This design was run with a modified .lib file in place of the original IHP SG13G2 PDK's. Gate delays, capacitances and power were changed (see the excerpt below), so these are not the results of the original IHP SG13G2. The PDK's .lef, .gds and wire RC files are unchanged.

--- config.mk ---
export PLATFORM = ihp-sg13g2
export DESIGN_NAME = dsm_top_core
export DESIGN_NICKNAME = d
export VERILOG_FILES = /design/src/rtl/dsm_top_core.sv
export SDC_FILE = /design/constraint.sdc
export NUM_CORES = 1
export LEC_CHECK = 0
export ABC_AREA = 1
export BUFFER_PORTS_ARGS = -buffer_cell sg13g2_buf_2
export CAP_MARGIN = 15
export CORE_AREA = 25 25 215 218
export CTS_CLUSTER_DIAMETER = 30
export CTS_CLUSTER_SIZE = 6
export DETAILED_ROUTE_END_ITERATION = 10
export DIE_AREA = 0 0 240 243
export LIB_FILES = /design/modified/sg13g2_stdcell_typ_1p20V_25C.lib
export PLACE_DENSITY = 0.4
export SLEW_MARGIN = 20
export SYNTH_ARGS = -nofsm -noshare
export SYNTH_HDL_FRONTEND = slang
export SYNTH_SLANG_ARGS = --single-unit
--- constraint.sdc ---
create_clock -name clock -period 3.65 [get_ports clock]
set_clock_uncertainty 0.2 [all_clocks]
set_input_delay 0.5475 -clock clock [delete_from_list [all_inputs] [get_ports clock]]
set_output_delay 0.5475 -clock clock [all_outputs]
set_load 0.03 [all_outputs]
--- src/rtl/dsm_top_core.sv ---
// dsm_top_core -- second-order, single-bit delta-sigma modulator.
// Converts a 20-bit signed PCM stream into a +/-FS pulse-density bit that
// drives a 1-bit DAC. One modulator update on every rising clock edge.
// The two 26-bit integrators saturate instead of wrapping, so an
// over-range input degrades the output density but cannot flip its sign.
// Build option: define DSM_DITHER_EN to add a 16-bit Galois LFSR.
// Its top 13 bits, sign-extended to +/-4096, are added at the quantizer
// input only.
module dsm_top_core (
    input  logic        clock,
    input  logic        reset,
    input  logic [19:0] vin,
    output logic        pwm
);

    // Integrator limits: the full 26-bit signed range.
    localparam logic [25:0] I_MAX  = 26'h1FF_FFFF;
    localparam logic [25:0] I_MIN  = 26'h200_0000;
    // Feedback levels +2^19 and -2^19, already sign-extended to 26 bits.
    localparam logic [25:0] FB_POS = 26'h008_0000;
    localparam logic [25:0] FB_NEG = 26'h3F8_0000;

    logic [19:0] x_r;
    logic [25:0] i1;
    logic [25:0] i2;
    logic [25:0] fb;
    logic [27:0] sum1;
    logic [27:0] sum2;
    logic [25:0] i1_next;
    logic [25:0] i2_next;

    // Clamp a 28-bit signed sum into the 26-bit integrator range.
    function automatic logic [25:0] sat26(input logic [27:0] s);
        logic signed [27:0] ss;
        ss = $signed(s);
        if (ss > 28'sd33554431) begin
            return I_MAX;
        end else if (ss < -28'sd33554432) begin
            return I_MIN;
        end else begin
            return s[25:0];
        end
    endfunction

`ifdef DSM_DITHER_EN
    logic [15:0] lfsr;
    logic [26:0] q;

    // Dithered quantizer input. The extra bit keeps i2 + d from wrapping
    // when i2 sits at a rail.
    assign q   = {i2[25], i2} + {{14{lfsr[15]}}, lfsr[15:3]};
    assign pwm = ~q[26];

    // Galois LFSR for x^16+x^14+x^13+x^11+1, right-shifting; it steps on every non-reset edge.
    always_ff @(posedge clock) begin
        if (!reset) begin
            lfsr <= 16'hACE1;
        end else begin
            lfsr <= {1'b0, lfsr[15:1]} ^ (lfsr[0] ? 16'hB400 : 16'h0000);
        end
    end
`else
    // Plain quantizer: the output bit is 1 while i2 >= 0.
    assign pwm = ~i2[25];
`endif

    // The feedback level follows the current output bit.
    assign fb = pwm ? FB_POS : FB_NEG;

    // Integrator sums are formed at 28 bits so they never wrap before they are clamped.
    assign sum1 = {{8{x_r[19]}}, x_r} + {{2{i1[25]}}, i1} - {{2{fb[25]}}, fb};
    assign sum2 = {{2{i2[25]}}, i2} + {{2{i1[25]}}, i1} - {fb[25], fb, 1'b0};

    assign i1_next = sat26(sum1);
    assign i2_next = sat26(sum2);

    // Input register and both integrators. Reset is synchronous and wins over any vin activity.
    always_ff @(posedge clock) begin
        if (!reset) begin
            x_r <= '0;
            i1  <= '0;
            i2  <= '0;
        end else begin
            // NOTE: non-blocking assignments mean that i2 sees the pre-update i1, as the loop requires.
            x_r <= vin;
            i1  <= i1_next;
            i2  <= i2_next;
        end
    end

endmodule

--- ihp-sg13g2_excerpts/config.mk ---
# From ihp-sg13g2/config.mk (excerpt)
# The design's config.mk overrides what is set with ?=.
export DONT_USE_CELLS += \
sg13g2_lgcp_1 \
sg13g2_sighold \
sg13g2_slgcp_1 \
sg13g2_dfrbp_2
export CORE_MARGIN ?= 17.5
export PLACE_DENSITY ?= 0.65
export MIN_ROUTING_LAYER    ?= Metal2
export MAX_ROUTING_LAYER    ?= Metal5
--- ihp-sg13g2_excerpts/tech.lef ---
# From ihp-sg13g2/lef/sg13g2_tech.lef (excerpt)
LAYER Metal2
  TYPE ROUTING ;
  DIRECTION VERTICAL ;
  PITCH 0.48 ;
  WIDTH 0.20 ;
END Metal2
LAYER Metal3
  TYPE ROUTING ;
  DIRECTION HORIZONTAL ;
  PITCH 0.42 ;
  WIDTH 0.20 ;
END Metal3
LAYER Metal4
  TYPE ROUTING ;
  DIRECTION VERTICAL ;
  PITCH 0.48 ;
  WIDTH 0.20 ;
END Metal4
LAYER Metal5
  TYPE ROUTING ;
  DIRECTION HORIZONTAL ;
  PITCH 0.42 ;
  WIDTH 0.20 ;
END Metal5
# From ihp-sg13g2/lef/sg13g2_stdcell.lef (excerpt)
SITE CoreSite
  CLASS CORE ;
  SIZE 0.48 BY 3.78 ;
END CoreSite
--- ihp-sg13g2_excerpts/setRC.tcl ---
# From ihp-sg13g2/setRC.tcl (excerpt)
# Resistance in kohm and capacitance in pF, per um of wire. Final timing uses extracted values instead.
set_layer_rc -layer Metal2 -resistance 2.53519E-03 -capacitance 1.69121E-04
set_layer_rc -layer Metal3 -resistance 1.54329E-03 -capacitance 1.82832E-04
set_layer_rc -layer Metal4 -resistance 6.31424E-04 -capacitance 1.66454E-04
set_layer_rc -layer Metal5 -resistance 6.84051E-04 -capacitance 8.57431E-05
set_wire_rc -signal -resistance 2.07259E-03 -capacitance 1.73072E-04
set_wire_rc -clock -resistance 2.48603E-03 -capacitance 1.44812E-04
--- ihp-sg13g2_excerpts/modified/cells.lib ---
/* modified .lib (not the original values) */
/* Excerpt of the modified library that the flow read. Cells: for some kinds of gate, the type with
   the most instances after synthesis of run 1. It also covers part of the worst setup path after
   synthesis of run 1. Delay tables are given for some arcs of that path, cut to the rows and
   columns near its slews and loads. Where several tables fit an arc's edges, the slowest sets its
   delay; tables that set no delay on this path are left out. The other tables are samples, cut to
   their first index points. Other cells, attributes and tables are omitted. */
/* /design/modified/sg13g2_stdcell_typ_1p20V_25C.lib (modified) */
library (sg13g2_stdcell_typ_1p20V_25C) {
  delay_model : table_lookup;
  capacitive_load_unit (1,pf);
  leakage_power_unit : "1pW";
  time_unit : "1ns";
  voltage_unit : "1V";
  nom_voltage : 1.2;
  power_lut_template (POWER_7x7ds1) {
    variable_1 : input_transition_time;
    variable_2 : total_output_net_capacitance;
  }
  lu_table_template (TIMING_DELAY_7x7ds1) {
    variable_1 : input_net_transition;
    variable_2 : total_output_net_capacitance;
  }
  power_lut_template (passive_POWER_7x1ds1) {
    variable_1 : input_transition_time;
  }
  cell (sg13g2_a21oi_1) {
    area : 9.072;
    cell_leakage_power : 103.029;
    pin (Y) {
      direction : "output";
      function : "!((A1*A2)+B1)";
      timing () {
        related_pin : "A1";
        timing_sense : negative_unate;
        timing_type : combinational;
        cell_fall (TIMING_DELAY_7x7ds1) {
          index_1 ("0.0186, 0.0966");
          index_2 ("0.001, 0.0234, 0.039");
          values ( \
            "0.0394872, 0.134277, 0.198303", \
            "0.0686326, 0.176287, 0.240891" \
          );
        }
      }
    }
    pin (A1) {
      direction : "input";
      capacitance : 0.00295364;
      rise_capacitance : 0.0029262;
      fall_capacitance : 0.00298108;
    }
    pin (A2) {
      direction : "input";
      capacitance : 0.0029885;
      rise_capacitance : 0.0030339;
      fall_capacitance : 0.0029431;
    }
    pin (B1) {
      direction : "input";
      capacitance : 0.00282072;
      rise_capacitance : 0.00288982;
      fall_capacitance : 0.00275163;
    }
  }
  cell (sg13g2_and2_1) {
    area : 9.072;
    cell_leakage_power : 125.225;
    pin (X) {
      direction : "output";
      function : "(A*B)";
      timing () {
        related_pin : "B";
        timing_sense : positive_unate;
        timing_type : combinational;
        cell_rise (TIMING_DELAY_7x7ds1) {
          index_1 ("0.0966, 0.174, 0.3294");
          index_2 ("0.001, 0.0234");
          values ( \
            "0.128245, 0.215982", \
            "0.154804, 0.244049", \
            "0.193113, 0.285539" \
          );
        }
      }
    }
    pin (A) {
      direction : "input";
      capacitance : 0.0029748;
      rise_capacitance : 0.00297691;
      fall_capacitance : 0.00297267;
    }
    pin (B) {
      direction : "input";
      capacitance : 0.00296726;
      rise_capacitance : 0.00302971;
      fall_capacitance : 0.00290481;
    }
  }
  cell (sg13g2_buf_4) {
    area : 14.5152;
    cell_leakage_power : 327.233;
    pin (X) {
      direction : "output";
      function : "A";
    }
    pin (A) {
      direction : "input";
      capacitance : 0.00492386;
      rise_capacitance : 0.00513274;
      fall_capacitance : 0.004715;
    }
  }
  cell (sg13g2_buf_8) {
    area : 23.5872;
    pin (X) {
      direction : "output";
      function : "A";
      timing () {
        related_pin : "A";
        timing_sense : positive_unate;
        timing_type : combinational;
        cell_rise (TIMING_DELAY_7x7ds1) {
          index_1 ("0.0186, 0.0966, 0.174");
          index_2 ("0.001, 0.1872");
          values ( \
            "0.0519595, 0.119701", \
            "0.087121, 0.155956", \
            "0.109997, 0.180658" \
          );
        }
      }
    }
    pin (A) {
      direction : "input";
      capacitance : 0.0113925;
      rise_capacitance : 0.0115828;
      fall_capacitance : 0.0112022;
    }
  }
  cell (sg13g2_dfrbpq_1) {
    area : 48.9888;
    cell_leakage_power : 444.149;
    pin (Q) {
      direction : "output";
      function : "IQ";
      timing () {
        related_pin : "CLK";
        timing_sense : non_unate;
        timing_type : rising_edge;
        cell_rise (TIMING_DELAY_7x7ds1) {
          index_1 ("0.0186, 0.0966");
          index_2 ("0.001, 0.0234, 0.039");
          values ( \
            "0.259478, 0.367783, 0.439688", \
            "0.321846, 0.431105, 0.503202" \
          );
        }
      }
    }
    pin (CLK) {
      direction : "input";
      capacitance : 0.00310204;
      rise_capacitance : 0.00332567;
      fall_capacitance : 0.00284114;
      internal_power () {
        rise_power (passive_POWER_7x1ds1) {
          index_1 ("0.0186, 0.0966, 0.174");
          values ( \
            "0.00894791, 0.00863501, 0.00865639" \
          );
        }
      }
    }
    pin (D) {
      direction : "input";
      capacitance : 0.00158997;
      rise_capacitance : 0.00157867;
      fall_capacitance : 0.00160129;
    }
    pin (RESET_B) {
      direction : "input";
      capacitance : 0.00569706;
      rise_capacitance : 0.00570818;
      fall_capacitance : 0.00568779;
    }
    ff (IQ,IQN) {
      clear : "RESET_B'";
      clocked_on : "CLK";
      next_state : "D";
    }
  }
  cell (sg13g2_inv_1) {
    area : 5.4432;
    cell_leakage_power : 45.9923;
    pin (Y) {
      direction : "output";
      function : "!(A)";
      internal_power () {
        related_pin : "A";
        rise_power (POWER_7x7ds1) {
          index_1 ("0.0186, 0.0966");
          index_2 ("0.001, 0.0234");
          values ( \
            "0.00176131, 0.00226493", \
            "0.00176079, 0.00198459" \
          );
        }
      }
    }
    pin (A) {
      direction : "input";
      capacitance : 0.00338359;
      rise_capacitance : 0.00344466;
      fall_capacitance : 0.00332254;
    }
  }
  cell (sg13g2_inv_2) {
    area : 7.2576;
    pin (Y) {
      direction : "output";
      function : "!(A)";
      timing () {
        related_pin : "A";
        timing_sense : negative_unate;
        timing_type : combinational;
        cell_fall (TIMING_DELAY_7x7ds1) {
          index_1 ("0.0966, 0.174, 0.3294, 0.6408");
          index_2 ("0.001, 0.0468");
          values ( \
            "0.0307963, 0.105524", \
            "0.038666, 0.136071", \
            "0.0485395, 0.181688", \
            "0.0619168, 0.249102" \
          );
        }
      }
    }
    pin (A) {
      direction : "input";
      capacitance : 0.00669636;
      rise_capacitance : 0.00681615;
      fall_capacitance : 0.00657655;
    }
  }
  cell (sg13g2_nand2_1) {
    area : 7.2576;
    cell_leakage_power : 75.5584;
    pin (Y) {
      direction : "output";
      function : "!(A*B)";
    }
    pin (A) {
      direction : "input";
      capacitance : 0.00265506;
      rise_capacitance : 0.00269343;
      fall_capacitance : 0.00261668;
    }
    pin (B) {
      direction : "input";
      capacitance : 0.00273987;
      rise_capacitance : 0.00284835;
      fall_capacitance : 0.00263138;
    }
  }
  cell (sg13g2_nand2b_2) {
    area : 14.5152;
    pin (Y) {
      direction : "output";
      function : "!(!A_N*B)";
      timing () {
        related_pin : "B";
        timing_sense : negative_unate;
        timing_type : combinational;
        cell_rise (TIMING_DELAY_7x7ds1) {
          index_1 ("0.0186, 0.0966");
          index_2 ("0.001, 0.0468");
          values ( \
            "0.0297579, 0.127169", \
            "0.0568395, 0.189971" \
          );
        }
      }
    }
    pin (A_N) {
      direction : "input";
      capacitance : 0.00202371;
      rise_capacitance : 0.00205352;
      fall_capacitance : 0.0019939;
    }
    pin (B) {
      direction : "input";
      capacitance : 0.00516641;
      rise_capacitance : 0.00525171;
      fall_capacitance : 0.0050811;
    }
  }
  cell (sg13g2_nor2_1) {
    area : 7.2576;
    cell_leakage_power : 45.6079;
    pin (Y) {
      direction : "output";
      function : "!(A+B)";
    }
    pin (A) {
      direction : "input";
      capacitance : 0.00288865;
      rise_capacitance : 0.00286157;
      fall_capacitance : 0.00291572;
    }
    pin (B) {
      direction : "input";
      capacitance : 0.00277311;
      rise_capacitance : 0.00284313;
      fall_capacitance : 0.00270307;
    }
  }
  cell (sg13g2_nor2b_2) {
    area : 12.7008;
    pin (Y) {
      direction : "output";
      function : "!(A+!B_N)";
      timing () {
        related_pin : "B_N";
        timing_sense : positive_unate;
        timing_type : combinational;
        cell_rise (TIMING_DELAY_7x7ds1) {
          index_1 ("0.0966, 0.174");
          index_2 ("0.001, 0.0468");
          values ( \
            "0.191198, 0.413488", \
            "0.232601, 0.456192" \
          );
        }
      }
    }
    pin (A) {
      direction : "input";
      capacitance : 0.00538807;
      rise_capacitance : 0.00553658;
      fall_capacitance : 0.00523956;
    }
    pin (B_N) {
      direction : "input";
      capacitance : 0.00254645;
      rise_capacitance : 0.00258877;
      fall_capacitance : 0.00250412;
    }
  }
  cell (sg13g2_o21ai_1) {
    area : 9.072;
    cell_leakage_power : 100.046;
    pin (Y) {
      direction : "output";
      function : "!((A1+A2)*B1)";
      timing () {
        related_pin : "B1";
        timing_sense : negative_unate;
        timing_type : combinational;
        when : "(!A1 * A2)";
        cell_rise (TIMING_DELAY_7x7ds1) {
          index_1 ("0.0186, 0.0966, 0.174");
          index_2 ("0.001, 0.0234");
          values ( \
            "0.0283082, 0.112172", \
            "0.0539914, 0.159036", \
            "0.0675133, 0.198126" \
          );
        }
      }
    }
    pin (A1) {
      direction : "input";
      capacitance : 0.00330412;
      rise_capacitance : 0.0033949;
      fall_capacitance : 0.00321334;
    }
    pin (A2) {
      direction : "input";
      capacitance : 0.00327379;
      rise_capacitance : 0.00345699;
      fall_capacitance : 0.00309059;
    }
    pin (B1) {
      direction : "input";
      capacitance : 0.00314544;
      rise_capacitance : 0.00323363;
      fall_capacitance : 0.00305725;
    }
  }
  cell (sg13g2_or2_1) {
    area : 9.072;
    cell_leakage_power : 114.895;
    pin (X) {
      direction : "output";
      function : "(A+B)";
      timing () {
        related_pin : "A";
        timing_sense : positive_unate;
        timing_type : combinational;
        cell_rise (TIMING_DELAY_7x7ds1) {
          index_1 ("0.0186, 0.0966");
          index_2 ("0.001, 0.0234");
          values ( \
            "0.0946961, 0.205533", \
            "0.157131, 0.268847" \
          );
        }
      }
    }
    pin (A) {
      direction : "input";
      capacitance : 0.00313531;
      rise_capacitance : 0.00312331;
      fall_capacitance : 0.0031473;
    }
    pin (B) {
      direction : "input";
      capacitance : 0.00291734;
      rise_capacitance : 0.00298318;
      fall_capacitance : 0.00285149;
    }
  }
  cell (sg13g2_tiehi) {
    area : 7.2576;
    cell_leakage_power : 69.6793;
    pin (L_HI) {
      direction : "output";
      function : "1";
    }
  }
  cell (sg13g2_xnor2_1) {
    area : 14.5152;
    cell_leakage_power : 116.86;
    pin (Y) {
      direction : "output";
      function : "!(A^B)";
      timing () {
        related_pin : "B";
        timing_sense : non_unate;
        timing_type : combinational;
        cell_rise (TIMING_DELAY_7x7ds1) {
          index_1 ("0.0186, 0.0966");
          index_2 ("0.001, 0.0234, 0.039, 0.0648");
          values ( \
            "0.0527968, 0.201835, 0.302661, 0.46912", \
            "0.0844918, 0.24217, 0.34332, 0.509911" \
          );
        }
      }
      internal_power () {
        related_pin : "B";
        rise_power (POWER_7x7ds1) {
          index_1 ("0.0186, 0.0966, 0.174");
          index_2 ("0.001, 0.0234");
          values ( \
            "0.00707965, 0.00705022", \
            "0.00677955, 0.00691986", \
            "0.00678451, 0.00693226" \
          );
        }
      }
    }
    pin (A) {
      direction : "input";
      capacitance : 0.00556557;
      rise_capacitance : 0.00559843;
      fall_capacitance : 0.00553271;
    }
    pin (B) {
      direction : "input";
      capacitance : 0.00503743;
      rise_capacitance : 0.00505851;
      fall_capacitance : 0.00501634;
    }
  }
}
(results with the modified .lib)
After elaboration in Yosys (flattened, before gate mapping)

Index checks and enable logic that the tools add are counted.

Memories: 0
Memory bits (read-only): 0
Register bits after elaboration: 72
Output and inout port bits: 1
RAM bits: 0
Latch bits: 0

$mul: 0
Muxes and demuxes: 5
Divide/modulo/power cells: 0
Equality and inequality tests: 0
Reductions and logical operators: 2
Shift-type cells: 0
Bitwise operators: 2
Magnitude comparators: 4
Add/subtract/negate cells: 4

Operator list:

| cell                 | number |
|---|---|
| $mux 26              | 3 |
| $gt 28x26->1 const B | 2 |
| $lt 28x26->1 const B | 2 |
| $mux 25              | 2 |
| $sub 27x26->28       | 1 |
| $sub 27x27->28       | 1 |
| $add 20x26->27       | 1 |
| $add 26x26->27       | 1 |
| $reduce_or 2->1      | 2 |
| $not 1->1            | 2 |

Logic depth before layout (Yosys ltp)

Gate-level depths: netlist of run 1.

Depth in word-level cells: 5
Gate-level depth with buffers: 24
Depth with buffers taken out: 22

Worst setup path before layout of run 1

Ideal clock, no wire load.

Path type: register -> register
Start: register i1[5]
End: register i1[17]
Stages on the path, launching flop included: 22
Required time: 3.234 ns
Library setup time: 0.216 ns
Clock period less this slack: 3.153 ns
Arrival time: 2.737 ns
Slack: 0.497 ns
Cells stage by stage: dfrbpq_1 xnor2_1 o21ai_1 nor2b_2 and2_1 a21oi_2 nor2b_2 a21oi_2 o21ai_1 a21oi_2 o21ai_1 a21oi_2 o21ai_1 a21oi_2 inv_1 a21oi_1 xnor2_1 inv_2 nand2b_2 buf_4 buf_8 a21oi_2

Cells in the longest elaborated chain, start to end: 5
Elaborated cells on any way between the ends: 6
Classes of those cells: add/sub: 2; order compare: 2; mux: 2

RTL lines:

| item                     | line | RTL |
|---|---|---|
| start: declaration       | 24   | `logic [25:0] i1;` |
| start signal: assignment | 86   | `i1 <= i1_next;` |
| $add 20x26->27 (*)       | 71   | `assign sum1 = {{8{x_r[19]}}, x_r} + {{2{i1[25]}}, i1} - {{2{fb[25]}}, fb};` |
| $sub 27x26->28 (*)       | 71   |  |
| $lt 28x26->1             | 38   | `end else if (ss < -28'sd33554432) begin` |
| $mux 26                  | 38   |  |
| $mux 25 (*)              | 36   | `if (ss > 28'sd33554431) begin` |

Mark *: on every way between the ends. The rest lies on a longest branch, timed or not.
A chain may end at the register's enable or synchronous reset.

Worst setup path after layout of run 1

Start: register i1[3]
End: register i2[22]

Cells in the longest elaborated chain, start to end: 5
Elaborated cells on any way between the ends: 6
Classes of those cells: add/sub: 2; order compare: 2; mux: 2

RTL lines:

| item                   | line | RTL |
|---|---|---|
| $add 26x26->27 (*)     | 72   | `assign sum2 = {{2{i2[25]}}, i2} + {{2{i1[25]}}, i1} - {fb[25], fb, 1'b0};` |
| $sub 27x27->28 (*)     | 72   |  |
| $lt 28x26->1           | 38   |  |
| $mux 26                | 38   |  |
| $mux 25 (*)            | 36   |  |
| end signal: assignment | 87   | `i2 <= i2_next;` |
| end: declaration       | 25   | `logic [25:0] i2;` |

Marked as above.

Cells and area after synthesis of run 1, for the excerpt's cell types

Instances and area:

| cell                          | number | area of all instances (um^2) |
|---|---|---|
| inv_1                         | 149    | 811.0 |
| nand2_1                       | 105    | 762.0 |
| a21oi_1                       | 88     | 798.3 |
| xnor2_1                       | 75     | 1088.6 |
| dfrbpq_1                      | 72     | 3527.2 |
| nor2_1                        | 66     | 479.0 |
| o21ai_1                       | 44     | 399.2 |
| and2_1                        | 8      | 72.6 |
| buf_4                         | 6      | 87.1 |
| nor2b_2                       | 4      | 50.8 |
| inv_2                         | 3      | 21.8 |
| buf_8                         | 2      | 47.2 |
| nand2b_2                      | 1      | 14.5 |
| or2_1                         | 1      | 9.1 |
| tiehi                         | 1      | 7.3 |
| types not in the excerpt (12) | 152    | 1734.4 |
| all cells                     | 777    | 9910.1 |

Slew, load and delay along the worst setup path after synthesis of run 1

Ideal clock, no wire load.

Path type: register -> register
Clock arrival at the launching flip-flop: 0.0000 ns

Arcs:

| cell     | timing arc | edges        | input slew (ns) | output load (pF) | arc delay (ns) | output arrival (ns) |
|---|---|---|---|---|---|---|
| dfrbpq_1 | CLK to Q   | rise to rise | 0.0000          | 0.0236           | 0.3537         | 0.3537 |
| xnor2_1  | A to Y     | rise to fall | 0.1727          | 0.0057           | 0.1346         | 0.4884 |
| o21ai_1  | B1 to Y    | fall to rise | 0.0764          | 0.0086           | 0.0809         | 0.5693 |
| nor2b_2  | B_N to Y   | rise to rise | 0.1429          | 0.0117           | 0.2679         | 0.8372 |
| and2_1   | B to X     | rise to rise | 0.1306          | 0.0056           | 0.1582         | 0.9954 |
| a21oi_2  | A1 to Y    | rise to fall | 0.0492          | 0.0102           | 0.0678         | 1.0632 |
| nor2b_2  | A to Y     | fall to rise | 0.0738          | 0.0056           | 0.0986         | 1.1618 |
| a21oi_2  | A1 to Y    | rise to fall | 0.0844          | 0.0081           | 0.0764         | 1.2382 |
| o21ai_1  | A2 to Y    | fall to rise | 0.0679          | 0.0107           | 0.1589         | 1.3972 |
| a21oi_2  | A1 to Y    | rise to fall | 0.1562          | 0.0081           | 0.0965         | 1.4937 |
| o21ai_1  | A2 to Y    | fall to rise | 0.0659          | 0.0107           | 0.1580         | 1.6517 |
| a21oi_2  | A1 to Y    | rise to fall | 0.1560          | 0.0081           | 0.0965         | 1.7482 |
| o21ai_1  | A2 to Y    | fall to rise | 0.0659          | 0.0136           | 0.1808         | 1.9290 |
| a21oi_2  | A1 to Y    | rise to fall | 0.1853          | 0.0114           | 0.1130         | 2.0420 |
| inv_1    | A to Y     | fall to rise | 0.0794          | 0.0029           | 0.0384         | 2.0804 |
| a21oi_1  | A1 to Y    | rise to fall | 0.0295          | 0.0050           | 0.0609         | 2.1413 |
| xnor2_1  | B to Y     | fall to rise | 0.0607          | 0.0266           | 0.2442         | 2.3855 |
| inv_2    | A to Y     | rise to fall | 0.2758          | 0.0051           | 0.0559         | 2.4414 |
| nand2b_2 | B to Y     | fall to rise | 0.0443          | 0.0051           | 0.0485         | 2.4899 |
| buf_4    | A to X     | rise to rise | 0.0479          | 0.0383           | 0.1090         | 2.5989 |
| buf_8    | A to X     | rise to rise | 0.0515          | 0.0601           | 0.0884         | 2.6873 |
| a21oi_2  | A2 to Y    | rise to fall | 0.0410          | 0.0016           | 0.0501         | 2.7374 |

Arrival time: 2.7374 ns
Required time: 3.2340 ns
Slack: 0.4966 ns

(results with the modified .lib)
==> results of run 1 <==
registers in the layout, summed over array words and instances, names as in the netlist:
| register | count |
|---|---|
| i1 | 26 |
| i2 | 26 |
| x_r | 20 |
synthesized netlist by cell type:
cell      number  area share [%]
tiehi          1           0.073
nand3_1        3            0.27
a22oi_1        4            0.44
and2_1         8            0.73
nand2_1      105             7.7
xnor2_1       75              11
nor2_2         3            0.33
a21oi_1       88             8.1
nor3_1        25             2.3
xor2_1        23             3.4
buf_4          6            0.88
nand2b_2       1            0.15
nor2b_1       27             2.5
inv_1        149             8.2
buf_1          6            0.44
buf_8          2            0.48
nand2_2       13             1.4
or2_1          1           0.092
o21ai_1       44             4.0
inv_2          3            0.22
nand2b_1       8            0.73
nor2_1        66             4.8
nand3b_1       1            0.13
nor2b_2        4            0.51
dfrbpq_1      72              36
buf_2          2            0.18
a21oi_2       37             5.4
cell type report:
type,count,area (um^2)
inverters,152,835
fillers,2462,23700
multi-input cells,536,5430
clock inverters,8,43.5
clock buffers,17,749
repair buffers,99,973
flip-flops and latches,72,3530
tie cells,72,523
how the worst min path moves through the flow:
stage / endpoint / slack [ns] / cells past startpoint
4_1_cts: x_r[3]$_SDFF_PN0_ / 0.17 / 3
2_1_floorplan: i1[0]$_SDFF_PN0_ / 0.30 / 2
3_3_place_gp: i1[0]$_SDFF_PN0_ / 0.32 / 2
6_report: x_r[4]$_SDFF_PN0_ / 0.21 / 3
5_1_grt: x_r[16]$_SDFF_PN0_ / 0.18 / 3
3_5_place_dp: i1[0]$_SDFF_PN0_ / 0.32 / 2
cell families after synthesis:
kind of cell,Yosys count,share of synthesized area [%]
compound gates,173,17.9
other cells,1,0.0732
buf+inv,168,10.4
flops,72,35.6
simple gates,265,21.7
xor+xnor,98,14.4
metal layers:
metal   global-route usage, %  up-vias
Metal1                      -     2743
Metal2                   9.49     1879
Metal3                   7.77       27
Metal4                 0.0301        0
Metal5                      0        -
what timing repair did:
item / 4_1_cts / 5_1_grt
resized for setup: 5 / 40
setup buffers: 13 / 24
endpoints found under the setup margin: 16 / 50
pin swaps: 5 / 25
metrics by stage:
stage	util [%]	hold WS [ns]	instances	setup TNS, ns
after floorplan	-	0.301	848	0
after global placement	30.4	0.324	899	-0.370
after detailed placement	30.4	0.323	899	-0.579
after CTS	32.9	0.174	937	0
after global routing	33.8	0.182	956	-3.20
final	33.8	0.208	956	0
worst max-delay path, cell delays in order (launching register included):
cell and delay, ns:
dfrbpq_2 0.30, buf_2 0.09, xnor2_1 0.18, nor2_2 0.13
a21oi_2 0.11, o21ai_1 0.13, a21oi_2 0.12, nand2_2 0.09
a21oi_2 0.09, a21oi_2 0.08, inv_2 0.04, a21oi_2 0.06
o21ai_1 0.18, a21oi_2 0.11, o21ai_1 0.19, a21oi_2 0.11
o21ai_1 0.17, nand2_1 0.14, a21oi_2 0.10, a21oi_2 0.11
nor2_2 0.15, nand2_2 0.15, buf_8 0.11, buf_4 0.08
nand2_2 0.05
==> summary.txt, run 1 <==
Status
  – Outcome: complete, but fails checks
  – Failing checks: fanout limit

Routing
  – DR WL Metal4: 107 um
  – Metal2 WL: 8880 um
  – Final ANT Viol Nets: 0
  – DRC Markers: 0
  – Metal3 WL post-DR: 8510 um
  – Routed wire per std cell: 18.3 um
  – Initial DRT Pass Iterations: 4
  – Top sig layer: Metal4
  – Initial DRC Count: 128
  – Via/cell ratio: 4.86
  – Via count: 4649
  – Final wirelength: 17500 um

Floorplan
  – # Taps: 0
  – Rows: 50
  – Core area: 35700 um^2
  – Boundary pin count: 23
  – Die area: 58300 um^2
  – Initial Utilization: 27.7%
  – Overall die height: 243 um
  – Die Wd: 240 um

STA
  – Max-fanout violation count: 1
  – Crit share post-route: 95.2%
  – Tmin final: 3.47 ns
  – Max Freq: 0.288 GHz
  – Fin worst setup slack: 0.177 ns
  – Hold Vio Cnt, Final: 0
  – RSZ-0062 raised after global routing: true
  – Setup violators final: 0
  – Worst rel slew slack: 85.1%
  – Worst Max-Slew Pin Slew: 0.374 ns
  – Pins Over Slew Limit: 0

GRT
  – Vias in the first global route: 4911
  – GRT Residual Overflow: 0
  – Initial antenna violation count: 0
  – Largest net degree at the start of global routing: 17
  – Overall routing resource usage: 4.28%
  – First-pass GRT wire length: 28800 um

Worst setup path
  – Crit path capture: i2[22]$_SDFF_PN0_
  – R2r worst-path depth: 24
  – Worst Setup Path Type: reg2reg
  – Crit path launch: i1[3]$_SDFF_PN0_
  – WP data required: 3.57 ns
  – FF-to-FF Start: i1[3]$_SDFF_PN0_
  – CP Max Fanout: 5
  – R2R setup slack: 0.18 ns
  – Crit path DAT: 3.39 ns
  – CP Launch Type: flop
  – Crit end category: flop
  – RR Endpoint: i2[22]$_SDFF_PN0_

Yosys
  – Synth warnings: 1
  – Syn_area_per_cell: 12.8 um^2
  – #FFs+latches synth: 72
  – Cells after synthesis: 777
  – Distinct cells, synth: 27
  – Seq/Total Area, Yosys: 35.6%
  – Post-Syn Area: 9910 um^2

Flow run
  – Max-cap viol count: 0

Placement
  – RePlAce Congestion: 0.470
  – Final HPWL DP: 14000 um
  – DP Worst Slack: -0.0779 ns
  – IO buf count: 22
  – Placed Area: 10900 um^2

Clocking
  – Clock tree buffer depth: 2
  – Skew-Pair Late Insertion Delay: 0.32 ns
  – Sinks on Clock Net: 72
  – CTS Hold Bufs: 0
  – CTS buffer count: 17
  – TritonCTS clock tree: done
  – Clk root buf: buf_8
  – Clock transition at path regs: 0.03 ns
  – CTS H-tree depth: 4

Finish
  – Number of diodes: 0
  – Commonest cells after routing, fill and taps aside: 156 x inv_1, 94 x nand2_1, 82 x a21oi_1, 75 x xnor2_1, 72 x tiehi
  – Nets@finish: 972
  – P&R area growth vs syn: 22.0%
  – Post-route cell area: 12100 um^2
  – Share of layout cells above drive strength 1: 15.8%
  – Commonest non-fill, non-tap cell in the layout: inv_1

Hold path
  – Hold Startpoint: vin[4]
  – Hold Path Class: in2reg
Power of run 1 is left out: the tool's default activity adds up to more than one toggle a clock period on the data nets, which glitch-free logic cannot reach.
==> inputs of run 2 (changes only) <==
- CAP_MARGIN: 15 -> 20
- PLACE_DENSITY: 0.4 -> 0.41
- clock period: 3.65 -> 3.14 ns (I/O delays scaled with it)
(results with the modified .lib)
==> summary.txt, run 2 (synthesized netlist as in run 1, its figures left out) <==
STA
  – Hold Vio Cnt, Final: 0
  – RSZ-0062 raised after global routing: true
  – Crit share post-route: 116%
  – Fin worst setup slack: -0.498 ns
  – Setup_tns: -11.95 ns
  – Max Freq: 0.275 GHz
  – Worst Max-Slew Pin Slew: 0.295 ns
  – Pins Over Slew Limit: 0
  – Tmin final: 3.64 ns
  – Worst rel slew slack: 88.2%
  – Setup violators final: 51
  – Max-fanout violation count: 1

Worst setup path
  – Worst Setup Path Type: reg2reg
  – CP Max Fanout: 3
  – Most numerous cell on the critical path: buf_1
  – Crit path DAT: 3.55 ns
  – Crit end category: flop
  – CP Launch Type: flop
  – Max stage delay on crit path: 0.30 ns
  – WP data required: 3.06 ns
  – Slowest CP cell: dfrbpq_1

Finish
  – Number of diodes: 0
  – Top flop regs: i1 (26), i2 (26), x_r (20)
  – Commonest cells after routing, fill and taps aside: 221 x buf_1, 151 x inv_1, 86 x nand2_1, 75 x xnor2_1, 72 x tiehi
  – Nets@finish: 1152
  – P&R area growth vs syn: 40.8%
  – Commonest non-fill, non-tap cell in the layout: buf_1
  – Share of layout cells above drive strength 1: 18.3%

GRT
  – Overall routing resource usage: 4.69%
  – Largest net degree at the start of global routing: 17
  – Initial antenna violation count: 0
  – GRT Residual Overflow: 0
  – Vias in the first global route: 5440
  – First-pass GRT wire length: 31800 um

Floorplan
  – # Taps: 0
  – Die area: 58300 um^2
  – Boundary pin count: 23
  – Core area: 35700 um^2
  – Die Wd: 240 um
  – Rows: 50
  – Overall die height: 243 um
  – Initial Utilization: 27.7%

Routing
  – Metal3 WL post-DR: 8980 um
  – Final ANT Viol Nets: 0
  – Initial DRC Count: 188
  – Initial DRT Pass Iterations: 4
  – Via count: 5390
  – DRC Markers: 0
  – DR WL Metal4: 872 um
  – Via/cell ratio: 4.72
  – Final wirelength: 20400 um
  – Metal2 WL: 10600 um
  – Routed wire per std cell: 17.9 um

Clocking
  – Clk root buf: buf_8
  – CTS H-tree depth: 4
  – Sinks on Clock Net: 72
  – Clock tree buffer depth: 2
  – CTS buffer count: 17
  – TritonCTS clock tree: done
  – Skew-Pair Late Insertion Delay: 0.33 ns
  – Clock transition at path regs: 0.03 ns

Status
  – Failing checks: fanout limit, setup timing
  – Outcome: complete, but fails checks

Placement
  – DP Worst Slack: -0.339 ns
  – IO buf count: 22
  – Final HPWL DP: 14400 um
  – RePlAce Congestion: 0.468

Flow run
  – Max-cap viol count: 0

Hold path
  – Hold Path Class: in2reg
[run 2: path summary, 6_finish.rpt]
| path | from | to | slack, ns | cells past startpoint |
|---|---|---|---|---|
| hold / removal | vin[16] | x_r[16]$_SDFF_PN0_ | 0.13 | 3 |
| hold reg to reg | x_r[0]$_SDFF_PN0_ | i1[0]$_SDFF_PN0_ | 0.38 | 3 |
| setup reg to reg | i1[3]$_SDFF_PN0_ | i2[7]$_SDFF_PN0_ | -0.50 | 37 |
| setup / recovery | i1[3]$_SDFF_PN0_ | i2[7]$_SDFF_PN0_ | -0.50 | 37 |
[run 2: layer usage]
metal	GRT usage, %	vias to the layer above	part of all wire, %
Metal1	-	3109	-
Metal2	11.0	2176	52
Metal3	7.90	103	44
Metal4	0.165	2	4.3
Metal5	0	-	0.039
[run 2: per-stage QoR]
stage	util [%]	hold slack (ns)	instance area, um^2	cells
4_1_cts	37.5	0.0998	13400	1110
2_1_floorplan	-	0.301	10400	848
3_5_place_dp	32.3	0.372	11500	980
3_3_place_gp	32.3	0.351	11500	980
5_1_grt	39.0	0.0744	13900	1143
6_report	39.0	0.126	13900	1143
[run 2: repair_timing]
action	CTS	global route
endpoints found under the hold margin	0	0
hold buffers	0	0
setup buffers	102	50
gates resized for setup	59	49
pin swaps	32	45
endpoints found under the setup margin	51	52
[run 2: final cells by class]
cell class | instances | area [um^2]
clock buffer | 24 | 800
clock inverter | 8 | 43.5
fill | 2371 | 21800
inverter | 152 | 851
multi-input combinational | 536 | 5610
sequential | 72 | 3530
tie | 72 | 523
timing repair buffer | 279 | 2590
[run 2: critical path: cells and delay by family (launching register included)]
family / cells / cell delay (ns)
flops: 1 / 0.30
compound gates: 3 / 0.30
simple gates: 3 / 0.23
xor+xnor: 2 / 0.26
buf+inv: 29 / 2.16
Power of run 2 is left out for the same reason.
==> inputs of run 3 (changes only) <==
- CORE_AREA: 25 25 215 218 -> 25 25 175 178
- DIE_AREA: 0 0 240 243 -> 0 0 200 203
- PLACE_DENSITY: 0.41 -> 0.62
(results with the modified .lib)
==> summary.txt, run 3 (synthesized netlist as in run 1, its figures left out) <==
Clocking
  – CTS H-tree depth: 4
  – Clock tree buffer depth: 2
  – TritonCTS clock tree: done
  – CTS buffer count: 17
  – Clk root buf: buf_8
  – Sinks on Clock Net: 72
  – Skew-Pair Late Insertion Delay: 0.32 ns
  – Clock transition at path regs: 0.03 ns

STA
  – Pins Over Slew Limit: 0
  – Setup violators final: 51
  – RSZ-0062 raised after global routing: true
  – Worst rel slew slack: 87.1%
  – Crit share post-route: 108%
  – Max-fanout violation count: 1
  – Setup_tns: -10.30 ns
  – Max Freq: 0.296 GHz
  – Tmin final: 3.38 ns
  – Hold Vio Cnt, Final: 0
  – Fin worst setup slack: -0.240 ns
  – Worst Max-Slew Pin Slew: 0.324 ns

Worst setup path
  – Worst Setup Path Type: reg2reg
  – WP data required: 3.06 ns
  – Slowest CP cell: nor2b_2
  – Max stage delay on crit path: 0.33 ns
  – CP Cell Sequence: xnor2_1 > o21ai_1 > nor2b_2 > inv_2 > a21oi_2 > nand2_2 > a21oi_2 > a21oi_2 > inv_2 > a21oi_2 > o21ai_1 > a21oi_2 > o21ai_1 > a21oi_2 > o21ai_1 > nand2_1 > a21oi_2 > a21oi_2 > nor2_2 > nand2_2 > buf_8 > buf_8 > nand2_2
  – R2R setup slack: -0.24 ns
  – CP Max Fanout: 4
  – Crit end category: flop
  – CP Launch Type: flop
  – Crit path DAT: 3.30 ns
  – Most numerous cell on the critical path: a21oi_2

Finish
  – Top flop regs: i1 (26), i2 (26), x_r (20)
  – Number of diodes: 0
  – Fin cells: 1095
  – P&R area growth vs syn: 35.5%
  – Share of layout cells above drive strength 1: 17.2%
  – Commonest non-fill, non-tap cell in the layout: buf_1
  – Post-Route Utilization: 59.5%
  – FF+latch area: 3540 um^2
  – Footprint of the multi-input gates: 5550 um^2
  – Number of fill cells: 1262
  – Nets@finish: 1104
  – Commonest cells after routing, fill and taps aside: 180 x buf_1, 154 x inv_1, 87 x nand2_1, 75 x xnor2_1, 72 x tiehi

Floorplan
  – Core area: 22600 um^2
  – # Taps: 0
  – Die Wd: 200 um
  – Boundary pin count: 23
  – Initial Utilization: 43.9%
  – Overall die height: 203 um
  – Rows: 40
  – Die area: 40600 um^2

Hold path
  – Hold Path Class: in2reg

GRT
  – Largest net degree at the start of global routing: 17
  – GRT Residual Overflow: 0
  – Overall routing resource usage: 6.49%
  – Initial antenna violation count: 0
  – Vias in the first global route: 5285
  – First-pass GRT wire length: 30300 um

Routing
  – Initial DRT Pass Iterations: 4
  – Via count: 5369
  – DRC Markers: 0
  – Final ANT Viol Nets: 0
  – DR WL Metal4: 839 um
  – Via/cell ratio: 4.90
  – Initial DRC Count: 236
  – Metal2 WL: 11000 um
  – Routed wire per std cell: 17.5 um
  – Final wirelength: 19200 um
  – Metal3 WL post-DR: 7320 um

Placement
  – Final HPWL DP: 13600 um
  – IO buf count: 22
  – Placed Cells: 973
  – RePlAce Congestion: 0.481
  – DP Worst Slack: -0.287 ns

Status
  – Failing checks: fanout limit, setup timing
  – Outcome: complete, but fails checks

Flow run
  – Max-cap viol count: 0
==> run 3: cell count changes in the layout (fill, tap and decap cells not counted), moves of 3 or more <==
cell,change
nor2_2,-4
buf_2,-4
nor2_1,+4
buf_1,-41
inv_1,+3
a21oi_2,-5
a21oi_1,+5
==> run 3: cell type report <==
type | instances | area share [%]
multi-input cells | 536 | 41.3
flip-flops and latches | 72 | 26.4
repair buffers | 231 | 15.9
inverters | 152 | 6.24
clock buffers | 24 | 5.96
tie cells | 72 | 3.89
clock inverters | 8 | 0.324
==> run 3: repair_timing <==
action                                  4_1_cts  5_1_grt
hold buffers                                  0        0
resized for setup                            43       51
setup buffers                                87       16
endpoints found under the setup margin       50       52
pin swaps                                    34       44
==> run 3: path summary, 6_finish.rpt <==
kind / from / end / cells past startpoint
hold reg to reg: x_r[0]$_SDFF_PN0_ / i1[0]$_SDFF_PN0_ / 3
setup / recovery: i2[5]$_SDFF_PN0_ / i2[4]$_SDFF_PN0_ / 23
hold / removal: vin[18] / x_r[18]$_SDFF_PN0_ / 3
setup reg to reg: i2[5]$_SDFF_PN0_ / i2[4]$_SDFF_PN0_ / 23
==> run 3: metrics by stage <==
step	area [um^2]	hold slack, ns
after floorplan	10400	0.301
after global placement	11400	0.355
after detailed placement	11400	0.388
after CTS	13100	0.108
after global routing	13400	0.103
final	13400	0.130
==> run 3: critical path: cells and delay by family, from the launching register on <==
kind,cells,cell delay [ns]
xor+xnor,1,0.15
compound gates,12,1.35
simple gates,6,0.88
buf+inv,4,0.28
flops,1,0.31
==> run 3: per-layer routing <==
| layer | global-route usage (%) | part of all wire (%) |
|---|---|---|
| Metal5 | 0 | 0 |
| Metal2 | 17.1 | 57 |
| Metal3 | 9.39 | 38 |
| Metal4 | 0.291 | 4.4 |
Power of run 3 is left out for the same reason.
